$ cat src/rtl/lib_rr_arbiter_pkg.sv
// lib_arb_pkg: shared types and helpers for round-robin arbitration blocks.
package lib_arb_pkg;

    typedef enum logic {ARB, LOCKED} arb_state_t;

    function automatic int rr_width(input int n);
        return (n > 1) ? $clog2(n) : 1;
    endfunction

endpackage

$ cat src/rtl/lib_rr_arbiter_if.sv
// lib_rr_arbiter_if: N:1 flit arbiter bundle; FIFO side valid/enable in, registered flit out.
interface lib_rr_arbiter_if
    import lib_arb_pkg::*;
#(
    parameter int N     = 4,
    parameter int WIDTH = 8
);
    logic [N*WIDTH-1:0]     i_data;
    logic [N-1:0]           i_data_val;
    logic [N-1:0]           o_en;
    logic [WIDTH-1:0]       o_data;
    logic                   o_data_val;
    logic                   i_en;
    logic [rr_width(N)-1:0] o_grant;

    modport slave (
        input  i_data, i_data_val, i_en,
        output o_en, o_data, o_data_val, o_grant
    );

    modport master (
        output i_data, i_data_val, i_en,
        input  o_en, o_data, o_data_val, o_grant
    );
endinterface

$ cat src/rtl/lib_rr_arbiter_pick.sv
// lib_rr_pick: combinational round-robin picker; first request at or after ptr, wrapping.
module lib_rr_pick #(
    parameter int N  = 4,
    parameter int IW = 2
) (
    input  logic [N-1:0]  req,
    input  logic [IW-1:0] ptr,
    output logic [N-1:0]  gnt,
    output logic [IW-1:0] idx,
    output logic          any
);
    // Scan from farthest to nearest offset so the nearest request wins.
    always_comb begin
        idx = '0;
        for (int i = N - 1; i >= 0; i--) begin
            if (req[IW'((int'(ptr) + i) % N)]) idx = IW'((int'(ptr) + i) % N);
        end
    end

    assign any = |req;
    assign gnt = any ? (N'(1) << idx) : '0;
endmodule

$ cat src/rtl/lib_rr_arbiter.sv
// lib_rr_arbiter: round-robin N:1 flit arbiter with registered output and optional packet lock.
module lib_rr_arbiter
    import lib_arb_pkg::*;
#(
    parameter int N     = 4,
    parameter int WIDTH = 8,
    parameter int LOCK  = 0
) (
    input logic              clk,
    input logic              reset_n,
    lib_rr_arbiter_if.slave  bus
);
    localparam int IW       = rr_width(N);
    localparam int TAIL_BIT = WIDTH - 1;

    arb_state_t     state, state_nx;
    logic [IW-1:0]  ptr, lock_idx, g;
    logic [N-1:0]   req, gnt;
    logic [WIDTH-1:0] flit;
    logic           any, load_ok, grant, tail;

    assign load_ok = ~bus.o_data_val | bus.i_en;
    // While locked only the owning input may compete.
    assign req     = (state == LOCKED) ? (bus.i_data_val & (N'(1) << lock_idx)) : bus.i_data_val;

    lib_rr_pick #(.N(N), .IW(IW)) u_pick (
        .req (req),
        .ptr (ptr),
        .gnt (gnt),
        .idx (g),
        .any (any)
    );

    assign grant    = reset_n & load_ok & any;
    assign bus.o_en = grant ? gnt : '0;
    assign flit     = bus.i_data[int'(g)*WIDTH +: WIDTH];
    assign tail     = (LOCK == 0) | flit[TAIL_BIT];

    always_comb begin
        state_nx = state;
        if (grant && LOCK != 0) state_nx = tail ? ARB : LOCKED;
    end

    always_ff @(posedge clk) begin
        if (!reset_n) begin
            state          <= ARB;
            ptr            <= '0;
            lock_idx       <= '0;
            bus.o_data     <= '0;
            bus.o_data_val <= 1'b0;
            bus.o_grant    <= '0;
        end else begin
            state <= state_nx;
            if (grant) begin
                bus.o_data  <= flit;
                bus.o_grant <= g;
                lock_idx    <= g;
                if (tail) ptr <= (int'(g) == N - 1) ? '0 : g + 1'b1;
            end
            if (load_ok) bus.o_data_val <= any;
        end
    end
endmodule

$ cat src/flat_wrapper.sv
// flat-port wrapper written by rule: the top's interface ports become plain ports
module lib_rr_arbiter_flat import lib_arb_pkg::*;
#(
    parameter int N     = 4,
    parameter int WIDTH = 8,
    parameter int LOCK  = 0
)
  (clk, reset_n, bus_i_data, bus_i_data_val, bus_i_en, bus_o_en, bus_o_data, bus_o_data_val, bus_o_grant);
  lib_rr_arbiter_if #(.N(N), .WIDTH(WIDTH)) bus_i ();
  input logic clk;
  input logic reset_n;
  input wire logic [$bits(bus_i.i_data)-1:0] bus_i_data;
  input wire logic [$bits(bus_i.i_data_val)-1:0] bus_i_data_val;
  input wire logic [$bits(bus_i.i_en)-1:0] bus_i_en;
  output wire logic [$bits(bus_i.o_en)-1:0] bus_o_en;
  output wire logic [$bits(bus_i.o_data)-1:0] bus_o_data;
  output wire logic [$bits(bus_i.o_data_val)-1:0] bus_o_data_val;
  output wire logic [$bits(bus_i.o_grant)-1:0] bus_o_grant;
  assign bus_i.i_data = bus_i_data;
  assign bus_i.i_data_val = bus_i_data_val;
  assign bus_i.i_en = bus_i_en;
  assign bus_o_en = bus_i.o_en;
  assign bus_o_data = bus_i.o_data;
  assign bus_o_data_val = bus_i.o_data_val;
  assign bus_o_grant = bus_i.o_grant;
  lib_rr_arbiter #(.N(N), .WIDTH(WIDTH), .LOCK(LOCK)) u_core (.clk(clk), .reset_n(reset_n), .bus(bus_i));
endmodule
$ cat config.mk
export PLATFORM = asap7
export DESIGN_NAME = lib_rr_arbiter_flat
export DESIGN_NICKNAME = d
export VERILOG_FILES = /design/src/rtl/lib_rr_arbiter_pkg.sv /design/src/rtl/lib_rr_arbiter_if.sv /design/src/rtl/lib_rr_arbiter_pick.sv /design/src/rtl/lib_rr_arbiter.sv /design/src/flat_wrapper.sv
export SDC_FILE = /design/constraint.sdc
export NUM_CORES = 1
export LEC_CHECK = 0
export ABC_CLOCK_PERIOD_IN_PS = 385
export BUFFER_PORTS_ARGS = -buffer_cell BUFx2_ASAP7_75t_R
export CAP_MARGIN = 20
export CORE_UTILIZATION = 45
export CORNER = TC
export CTS_CLUSTER_SIZE = 30
export DETAILED_ROUTE_END_ITERATION = 8
export GPL_TIMING_DRIVEN = 0
export PLACE_DENSITY = 0.78
export SLEW_MARGIN = 20
export SYNTH_ARGS = -nofsm -noshare
export SYNTH_HDL_FRONTEND = slang
export SYNTH_SLANG_ARGS = --single-unit
$ cat constraint.sdc
# times in ps, capacitances in fF
create_clock -name clk -period 385 [get_ports clk]
set_clock_uncertainty 20 [all_clocks]
set_input_delay 38.5 -clock clk [delete_from_list [all_inputs] [get_ports clk]]
set_output_delay 38.5 -clock clk [all_outputs]
set_load 2 [all_outputs]
==> impl_results.md, run 1 <==
* Slew @ Worst Pin at 84.4 ps
* Die W at 7.50 microns
* Total inserted antenna cells at 0
* Final critical-path required period at 345 ps
* Buffers and inverters on the worst path at 3
* Synthesized net count at 158
* Detailed-route wire length at 346 microns
* Largest family of logic cells by synthesized area: simple AND/OR/NAND/NOR gates
* Fin. Hold Viols at 0
* Num ports at 54
* Initial core utilization at 0.462
* Antenna-violating nets left at 0
* Class of the most critical hold timing path: in2reg
* Number of max-slew violations in the final report at 0
* Area growth syn-to-layout at 40.4%
* Total design power at 140 uW
* Post-DP HPWL at 277 microns
* Total of max-cap violations at 0
* Fraction of layout cells with a size suffix above 1 at 0.545
* CP delay by family, top: flip-flops
* Number of clock buffers inserted by TritonCTS at 3
* Worst setup slack before clock tree synthesis at 55.0 ps
* Setup repair after global routing missed its margin: false
* Crit start category: flip-flop
* Cells along the critical path: AND2x2, AO21x2, AO221x1, BUFx6f, BUFx6f, AND3x1, BUFx2
* Number of sinks on the clock net at 13
* Maximum level of the CTS H-tree at 1
* R2r worst-path depth at 8
* Adder-Cell Fraction of Synth Area at 0
* Xor and xnor area share after synthesis at 0.0118
* Total global routing overflow at 0
* Buffers from clock root to sink, at most at 2
* Combined global-route utilization of all metal layers at 0.0742
* Cell count after synthesis at 119
* Sequential share of the synthesized area at 0.278
* Simple-gate portion of the synthesized area at 0.309
* Critical path capture point type: output port
* Slowest stage delay, CP at 69 ps
* Category of the most critical setup path: reg2out
* Input/output buffers at 53
* Number of DRC markers in iteration 0 at 35
* TritonCTS clock tree: done
* Setup slack on the worst flop-to-flop path at 88 ps
* Ys Warns at 1
* Detailed Routing Iterations Pass 1 at 3
* Worst hold stages at 3
* Timing-limited maximum frequency at 2900 MHz
* Post-synth design cell area at 13.6 sq um
* Clock transition at the registers of the reported paths at 26 ps
* Total Die Area at 56.3 sq um
* Source-to-sink clock delay at the later pin of the worst-skew pair at 42 ps
* Final-layout setup total negative slack at 0 ps
* Master of the slowest instance on the critical path: DFFHQNx1_ASAP7_75t_R
* Compound-Gate Fraction of Synth Area at 0.296
* Core area at 29.5 sq um
* Critical Path Most Common Cell: BUFx6f_ASAP7_75t_R
* Maximum number of pins on one net before global-route repair at 11
* Non-Filler Instances at 218
* Fillers at 177
* Reported leakage power at 16.0 nW
* Clock Tree Root: BUFx2_ASAP7_75t_R
* Number of cells in the design after placement at 212
* Number of nets in the final layout at 218
* Final period utilization at 0.895
* Post-synth cell types at 23
* Worst EP arrival at 286 ps
* Most used cells in the layout excluding fill and tap cells: BUFx2_ASAP7_75t_R, INVx1_ASAP7_75t_R, AO21x1_ASAP7_75t_R
* Vertical die dimension at 7.50 microns
* RD Place Congestion at 0.516
* Critical-path maximum fanout at 10
* Number of vias in the routed layout at 1361
* Status: complete, no violations
* Worst relative slew slack at 0.736
* Number of failing setup endpoints in the final timing report at 0
* Final Worst Setup Slack at 40.4 ps
* Vias in the first global route at 1307
* DRC at 0
* Number of cells on the critical path at 7
* Mean instance size in the synthesized netlist at 0.114 sq um
* Detailed-route wire length per cell at 1.59 microns
* FP Rows at 20
* Crit path required time at 327 ps
* Per-cell via count in the routed design at 6.24
* Most common library cell in the layout ignoring fill and taps: BUFx2_ASAP7_75t_R
* Worst ir drop on vdd at 3.28 mV
* Total power density per cell area at 7300 nW/um^2
* Flop and latch count out of synthesis at 13
* First-pass GRT wire length at 549 microns
[metrics by stage]
| stage | cell area [sq um] | hold WS [ps] | utilization |
|---|---|---|---|
| finish | 19.1 | 3.89 | 0.649 |
| global placement | 18.6 | 53.7 | 0.633 |
| global route | 19.1 | 2.20 | 0.649 |
| floorplan | 13.6 | 34.9 | - |
| CTS | 18.9 | 4.28 | 0.643 |
| detailed placement | 18.6 | 53.5 | 0.633 |
[final timing paths]
| path | endpoint | from |
|---|---|---|
| max | bus_o_en[0] | u_core.ptr[1] |
| max reg2reg | u_core.bus.o_data[5] | u_core.ptr[1] |
| min reg2reg | u_core.lock_idx[1] | u_core.lock_idx[1] |
| min | u_core.bus.o_data_val | bus_i_en |
[state kept, by name, indices dropped and copies added, names as in the netlist]
| name | flops |
|---|---|
| u_core.bus.o_data_val | 1 |
| u_core.lock_idx | 2 |
| u_core.ptr | 2 |
| u_core.bus.o_data | 8 |
[cell usage after synthesis]
library cell | count | share of area
AND2x2_ASAP7_75t_R | 14 | 0.090
AND3x1_ASAP7_75t_R | 10 | 0.064
AND3x4_ASAP7_75t_R | 1 | 0.015
AND4x1_ASAP7_75t_R | 9 | 0.067
AO21x1_ASAP7_75t_R | 15 | 0.096
AO21x2_ASAP7_75t_R | 1 | 0.0075
AO221x1_ASAP7_75t_R | 1 | 0.011
AO22x1_ASAP7_75t_R | 3 | 0.029
AOI221x1_ASAP7_75t_R | 1 | 0.015
BUFx2_ASAP7_75t_R | 3 | 0.016
BUFx3_ASAP7_75t_R | 2 | 0.013
BUFx6f_ASAP7_75t_R | 2 | 0.021
DFFHQNx1_ASAP7_75t_R | 13 | 0.28
INVx1_ASAP7_75t_R | 17 | 0.055
NAND2x1_ASAP7_75t_R | 4 | 0.026
NOR2x1_ASAP7_75t_R | 1 | 0.0064
OA211x2_ASAP7_75t_R | 2 | 0.017
OA21x2_ASAP7_75t_R | 8 | 0.060
OA222x2_ASAP7_75t_R | 4 | 0.051
OAI21x1_ASAP7_75t_R | 1 | 0.0086
OR3x1_ASAP7_75t_R | 4 | 0.026
OR4x1_ASAP7_75t_R | 2 | 0.015
XNOR2x2_ASAP7_75t_R | 1 | 0.012
[cell type report]
type,instances,area (sq um),share of cell area
timing repair buffer,55,4.04,0.211
buffer,7,0.685,0.0359
sequential,13,3.79,0.198
multi-input combinational,82,8.40,0.439
clock buffer,4,0.292,0.0153
tap,40,1.17,0.0610
inverter,17,0.744,0.0389
[cell families (layout without fill, tap and decap cells)]
family	Yosys count	count (layout)
xor gates and xnor gates	1	1
buffers and inverters	24	83
and+or+nand+nor	45	45
AOI/OAI and AO/OA	36	36
DFF	13	13
[power breakdown]
group / leakage (nW) / internal, mW / total (mW) / switching, mW
clock network: 0.273 / 0.0106 / 0.0245 / 0.0139
registers: 2.95 / 0.0475 / 0.0500 / 0.00251
logic: 12.8 / 0.0354 / 0.0650 / 0.0296
[layer usage]
| metal | global-route usage | wire [microns] | vias up |
|---|---|---|---|
| M7 | 0 | 0 | - |
| M3 | 0.141 | 151 | 110 |
| M5 | 0.0370 | 25 | 0 |
| M6 | 0 | 0 | 0 |
| M4 | 0.0326 | 42 | 28 |
| M1 | - | - | 544 |
| M2 | 0.154 | 128 | 679 |
[repair_timing]
item	in CTS	in global routing
endpoints found under the setup margin	0	2
endpoints found under the hold margin	0	0
resized for setup	0	0
hold buffers	0	0
setup buffers	0	2
[worst reg2reg max path: cells and delay by family, from the launching register on]
| kind | cells | stage delay, ps |
|---|---|---|
| compound gates | 3 | 84 |
| simple gates | 3 | 78 |
| flops | 1 | 69 |
| buf+inv | 2 | 45 |
Power figures use the tool's default switching activity.
==> run 2, diff against run 1 <==
- CELL_PAD_IN_SITES_DETAIL_PLACEMENT: not set -> 1
- CELL_PAD_IN_SITES_GLOBAL_PLACEMENT: not set -> 1
- CORE_UTILIZATION: 45 -> 34
- CTS_CLUSTER_DIAMETER: not set -> 25
- PLACE_DENSITY: 0.78 -> not set
- PLACE_DENSITY_LB_ADDON: not set -> 0.1
==> run 2 against run 1 <==
  * Cell count up 2.3%
  * Fmax is 0.27% lower
  * Combinational power hardly changed
  * Global-route usage shrank 0.092 points
  * Critical path type unchanged
  * Largest cell class unchanged
==> impl_results.md, run 2 (synthesis gave the netlist of run 1 again) <==
* Area growth syn-to-layout at 41.0%
* Worst EP arrival at 287 ps (about the same)
* Most used cells in the layout excluding fill and tap cells: BUFx2_ASAP7_75t_R, INVx1_ASAP7_75t_R, AO21x1_ASAP7_75t_R
* Slew @ Worst Pin at 82.6 ps (-1.80 ps)
* Clock share of power at 0.175 (about the same)
* Buffers from clock root to sink, at most at 2 (unchanged)
* FP Rows at 23 (+15%)
* Total inserted antenna cells at 0 (unchanged)
* Detailed-route wire length at 403 microns (+16%)
* Number of sinks on the clock net at 13 (unchanged)
* Combined global-route utilization of all metal layers at 0.0733 (-0.000917)
* Standard cell area after detailed placement at 18.8 sq um (+0.94%)
* Total global routing overflow at 0 (unchanged)
* Crit start category: flip-flop
* M3 wire length at 190 microns (+26%)
* Number of clock buffers inserted by TritonCTS at 3 (unchanged)
* TritonCTS clock tree: done
* Per-cell via count in the routed design at 6.12 (-2.0%)
* Total Die Area at 69.4 sq um (+23%)
* Number of flip-flops under the largest register name at 8 (unchanged)
* Crit path required time at 327 ps (about the same)
* Net switching share of the total power at 0.334 (+0.00429)
* Number of vias in the routed layout at 1364 (+0.22%)
* Number of max-slew violations in the final report at 0 (unchanged)
* Final critical-path required period at 345 ps (+0.933 ps)
* Sum of routed wire segments on M2 at 148 microns (+16%)
* Reported leakage power at 15.9 nW (-0.66%)
* Detailed-route wire length per cell at 1.81 microns (+14%)
* Total power density per cell area at 7270 nW/um^2 (-0.42%)
* Launch instance of the worst min-delay path: bus_i_en
* Biggest registers after layout: u_core.bus.o_data: 8 flops, u_core.lock_idx: 2 flops, u_core.ptr: 2 flops
* Launching point of the worst reg2reg path: u_core.ptr[1]
* Initial core utilization at 0.350 (-0.112)
* Post-DP HPWL at 320 microns (+16%)
* Internal Power at 92.9 uW (-0.60%)
* Die W at 8.33 microns (+11%)
* Timing startpoint of the critical path: u_core.ptr[1]
* Register with the most flip-flops: u_core.bus.o_data
* M4 wire length at 35 microns (-17%)
* Timing-limited maximum frequency at 2890 MHz (-0.27%)
* Status: complete, no violations
* Critical path capture point type: output port
* Worst relative slew slack at 0.742 (+0.00564)
* Maximum level of the CTS H-tree at 1 (unchanged)
* Total of max-cap violations at 0 (unchanged)
* Combinational Power Share at 0.467 (about the same)
* Core area at 38.9 sq um (+32%)
* Maximum number of pins on one net before global-route repair at 11 (unchanged)
* Fillers at 309 (+75%)
* RD Place Congestion at 0.516 (about the same)
* Setup repair after global routing missed its margin: false
* Worst ir drop on vdd at 1.84 mV (-44%)
* Fraction of layout cells with a size suffix above 1 at 0.542 (-0.00257)
* Most common library cell in the layout ignoring fill and taps: BUFx2_ASAP7_75t_R
* Num ports at 54 (unchanged)
* Class of the most critical hold timing path: in2reg
* Count of hold-fix buffers inserted at cts at 0 (unchanged)
* Total non-filler cell area in the finished layout at 19.2 sq um (+0.46%)
* Vias in the first global route at 1455 (+11%)
* Critical-path maximum fanout at 10 (unchanged)
* First-pass GRT wire length at 638 microns (+16%)
* Number of failing setup endpoints in the final timing report at 0 (unchanged)
* Fin. Hold Viols at 0 (unchanged)
* Source-to-sink clock delay at the later pin of the worst-skew pair at 42 ps (about the same)
* Number of DRC markers in iteration 0 at 24 (-31%)
* Vertical die dimension at 8.33 microns (+11%)
* Post-CTS Resized at 0 (unchanged)
* Detailed Routing Iterations Pass 1 at 4 (+1)
* Number of nets in the final layout at 217 (-0.46%)
* Worst hold stages at 3 (unchanged)
* Final-layout setup total negative slack at 0 ps (unchanged)
* Final period utilization at 0.897 (+0.00242)
* R2r worst-path depth at 8 (unchanged)
* Antenna-violating nets left at 0 (unchanged)
* Clock Tree Root: BUFx2_ASAP7_75t_R
* Switch Pwr at 46.7 uW (+1.3%)
* Register share of total power at 0.358 (about the same)
* Category of the most critical setup path: reg2out
* Clock transition at the registers of the reported paths at 27 ps (about the same)
* Input/output buffers at 53 (unchanged)
* DRC at 0 (unchanged)
run 2: repair_timing:
| item | 4_1_cts | 5_1_grt |
|---|---|---|
| setup endpoints to repair | 1 | 0 |
| setup buffers | 1 | 0 |
| endpoints found under the hold margin | 0 | 0 |
run 2: layout make-up:
class | instances | area [sq um] | area share
plain buffers | 7 | 0.685 | 0.0357
well taps | 46 | 1.34 | 0.0699
clock buffers | 4 | 0.292 | 0.0152
inverters | 17 | 0.744 | 0.0387
multi-input cells | 82 | 8.40 | 0.437
flip-flops and latches | 13 | 3.79 | 0.197
repair buffers | 54 | 3.95 | 0.206
run 2: power by group through the flow:
stage | registers (mW) | clock network [mW] | logic (mW)
CTS | 0.0500 | 0.0245 | 0.0656
detailed placement | 0.0517 | 0 | 0.0645
floorplan | 0.0513 | 0 | 0.0462
finish | 0.0500 | 0.0244 | 0.0652
global route | 0.0503 | 0.0255 | 0.0685
global placement | 0.0516 | 0 | 0.0637
run 2: per-layer routing:
metal / up-vias / track usage / share of wire
M1: 542 / - / -
M2: 707 / 0.148 / 0.37
M3: 87 / 0.152 / 0.47
M4: 28 / 0.0260 / 0.087
M5: 0 / 0.0305 / 0.072
M6: 0 / 0 / 0
M7: - / 0 / 0
run 2: metrics by stage:
stage               instances  utilization  power (mW)  setup slack (ps)  hold slack [ps]
floorplan                 119            -      0.0976              88.9             34.9
global placement          218        0.484       0.115              53.3             53.2
detailed placement        218        0.484       0.116              49.9             54.1
CTS                       223        0.494       0.140              39.5             4.60
global route              223        0.494       0.144              29.8             3.96
finish                    223        0.494       0.140              39.5             4.33
run 2: final timing paths:
check                           to  slack (ps)
max                    bus_o_en[0]          40
min reg2reg     u_core.lock_idx[1]          58
max reg2reg   u_core.bus.o_data[6]          85
min          u_core.bus.o_data_val           4
run 2: critical path, stage by stage, from the launching register on:
cell	delay [ps]
DFFHQNx1_ASAP7_75t_R	69
AND2x2_ASAP7_75t_R	31
AO21x2_ASAP7_75t_R	26
AO221x1_ASAP7_75t_R	34
BUFx6f_ASAP7_75t_R	23
BUFx6f_ASAP7_75t_R	22
AND3x1_ASAP7_75t_R	17
BUFx2_ASAP7_75t_R	21
==> run 3, diff against run 2 <==
- CAP_MARGIN: 20 -> not set
- HOLD_SLACK_MARGIN: not set -> 8.0
==> run 3 against run 2 <==
  * Fmax about the same
  * Critical path depth unchanged
  * Combinational power about the same
  * Highest routed layer unchanged
  * Routed wire length unchanged
  * Register-to-register slack about the same
  * Worst hold slack better by 11 ps
  * Cell area up 0.38%
==> impl_results.md, run 3 (synthesis gave the netlist of run 1 again) <==
* Total of max-cap violations at 0 (unchanged)
* Area growth syn-to-layout at 41.5%
* M4 global-route usage at 0.0260 (unchanged)
* Detailed-route wire length at 403 microns (unchanged)
* Fin. Hold Viols at 0 (unchanged)
* Most crowded layer after global routing: M3
* Source-to-sink clock delay at the later pin of the worst-skew pair at 42 ps (about the same)
* Buffers from clock root to sink, at most at 2 (unchanged)
* DRC at 0 (unchanged)
* M3 wire length at 189 microns (-0.53%)
* FP Rows at 23 (unchanged)
* Number of flip-flops under the largest register name at 8 (unchanged)
* Timing startpoint of the critical path: u_core.ptr[1]
* Final critical-path required period at 345 ps (-0.111 ps)
* Critical Path Most Common Cell: BUFx6f_ASAP7_75t_R
* Total power density per cell area at 7250 nW/um^2 (-0.28%)
* Crit start category: flip-flop
* Maximum level of the CTS H-tree at 1 (unchanged)
* Reported leakage power at 16.0 nW (+0.43%)
* Antenna-violating nets left at 0 (unchanged)
* Number of cells in the design after placement at 218 (unchanged)
* CP delay by family, top: flip-flops
* Class of the most critical hold timing path: in2reg
* Per-cell via count in the routed design at 6.10 (-0.30%)
* Post-CTS Resized at 0 (unchanged)
* Number of nets in the final layout at 218 (+0.46%)
* Number of failing setup endpoints in the final timing report at 0 (unchanged)
* Total design power at 140 uW (+0.10%)
* Initial core utilization at 0.350 (unchanged)
* Detailed-route wire length per cell at 1.80 microns (-0.45%)
* Maximum number of pins on one net before global-route repair at 11 (unchanged)
* Standard cell area after detailed placement at 18.8 sq um (unchanged)
* Final Worst Setup Slack at 39.6 ps (+0.111 ps)
* Biggest registers after layout: u_core.bus.o_data: 8 flops, u_core.lock_idx: 2 flops, u_core.ptr: 2 flops
* M2 routing resource usage after global routing at 0.149 (+0.00108)
* Critical-path maximum fanout at 10 (unchanged)
* Total inserted antenna cells at 0 (unchanged)
* Worst relative slew slack at 0.742 (about the same)
* Die W at 8.33 microns (unchanged)
* Vertical die dimension at 8.33 microns (unchanged)
* Clock Tree Root: BUFx2_ASAP7_75t_R
* Post-DP HPWL at 320 microns (unchanged)
* Input/output buffers at 53 (unchanged)
* RD Place Congestion at 0.516 (unchanged)
* Timing-limited maximum frequency at 2900 MHz (about the same)
* Fraction of layout cells with a size suffix above 1 at 0.545 (+0.00257)
* Number of max-slew violations in the final report at 0 (unchanged)
* Category of the most critical setup path: reg2out
* Critical path capture point type: output port
* Total non-filler cell area in the finished layout at 19.3 sq um (+0.38%)
* Number of DRC markers in iteration 0 at 24 (unchanged)
* Final-layout setup total negative slack at 0 ps (unchanged)
* Slew @ Worst Pin at 82.5 ps (-0.0993 ps)
* Worst setup slack before clock tree synthesis at 49.9 ps (unchanged)
* Status: complete, no violations
* M4 wire length at 35 microns (unchanged)
* Master of the slowest instance on the critical path: DFFHQNx1_ASAP7_75t_R
* Most used cells in the layout excluding fill and tap cells: BUFx2_ASAP7_75t_R, INVx1_ASAP7_75t_R, AO21x1_ASAP7_75t_R
* Launch instance of the worst min-delay path: bus_i_data[15]
* Crit path required time at 327 ps (about the same)
* Number of sinks on the clock net at 13 (unchanged)
* TritonCTS clock tree: done
* M3 layer usage reported by global route at 0.153 (+0.000472)
* Total global routing overflow at 0 (unchanged)
* Number of clock buffers inserted by TritonCTS at 3 (unchanged)
* Core area at 38.9 sq um (unchanged)
* Detailed Routing Iterations Pass 1 at 4 (unchanged)
* Worst EP arrival at 287 ps (about the same)
* Sum of routed wire segments on M2 at 148 microns (unchanged)
* Num ports at 54 (unchanged)
* Fillers at 308 (-0.32%)
* Non-Filler Instances at 224 (+0.45%)
* Worst ir drop on vdd at 1.84 mV (about the same)
* Most common library cell in the layout ignoring fill and taps: BUFx2_ASAP7_75t_R
* Cells along the critical path: AND2x2, AO21x2, AO221x1, BUFx6f, BUFx6f, AND3x1, BUFx2
* Buffers and inverters on the worst path at 3 (unchanged)
* Total Die Area at 69.4 sq um (unchanged)
* Slowest stage delay, CP at 69 ps (about the same)
* Register with the most flip-flops: u_core.bus.o_data
* Number of vias in the routed layout at 1366 (+0.15%)
* Launching point of the worst reg2reg path: u_core.ptr[1]
* Clock transition at the registers of the reported paths at 27 ps (about the same)
* Final hold slack at 15.4 ps (+11.0 ps)
* Final period utilization at 0.897 (about the same)
* Combined global-route utilization of all metal layers at 0.0736 (+0.000320)
* Vias in the first global route at 1461 (+0.41%)
* Setup repair after global routing missed its margin: false
* First-pass GRT wire length at 642 microns (+0.63%)
* Final core occ at 0.496 (+0.00187)
## run 3: power breakdown
group          internal, mW  switching (mW)  total [mW]  leakage, nW
clock                0.0106          0.0138      0.0244        0.273
combinational        0.0349          0.0304      0.0653         12.7
sequential           0.0475         0.00247      0.0500         2.95
total                0.0930          0.0467       0.140         16.0
## run 3: metal layers
layer,share of wire,vias to the layer above
M1,-,544
M2,0.37,705
M3,0.47,89
M4,0.087,28
M5,0.072,0
M6,0,0
M7,0,-
## run 3: final timing paths
path / slack [ps] / to / cells past startpoint
min: 15 / u_core.bus.o_data[7] / 3
min reg2reg: 58 / u_core.lock_idx[1] / 3
max: 40 / bus_o_en[0] / 7
max reg2reg: 86 / u_core.bus.o_data[2] / 8
## run 3: repair_timing
item | in CTS | in global routing
hold buffers | 1 | 0
setup buffers | 1 | 0
hold endpoints to repair | 1 | 0
setup endpoints to repair | 1 | 0
## run 3: layout make-up
cell class / count / area, sq um / share of cell area
plain buffers: 7 / 0.685 / 0.0356
inverters: 17 / 0.744 / 0.0386
clock buffers: 4 / 0.292 / 0.0151
flip-flops and latches: 13 / 3.79 / 0.197
multi-input cells: 82 / 8.40 / 0.436
repair buffers: 55 / 4.02 / 0.209
well taps: 46 / 1.34 / 0.0696
## run 3: worst register-to-register path, stage delays in order (launching register included)
cell and delay (ps):
DFFHQNx1_ASAP7_75t_R 69, AND2x2_ASAP7_75t_R 31, AO21x2_ASAP7_75t_R 26, AO221x1_ASAP7_75t_R 34
BUFx6f_ASAP7_75t_R 23, BUFx6f_ASAP7_75t_R 23, AND2x2_ASAP7_75t_R 21, AO21x1_ASAP7_75t_R 22
OA222x2_ASAP7_75t_R 28
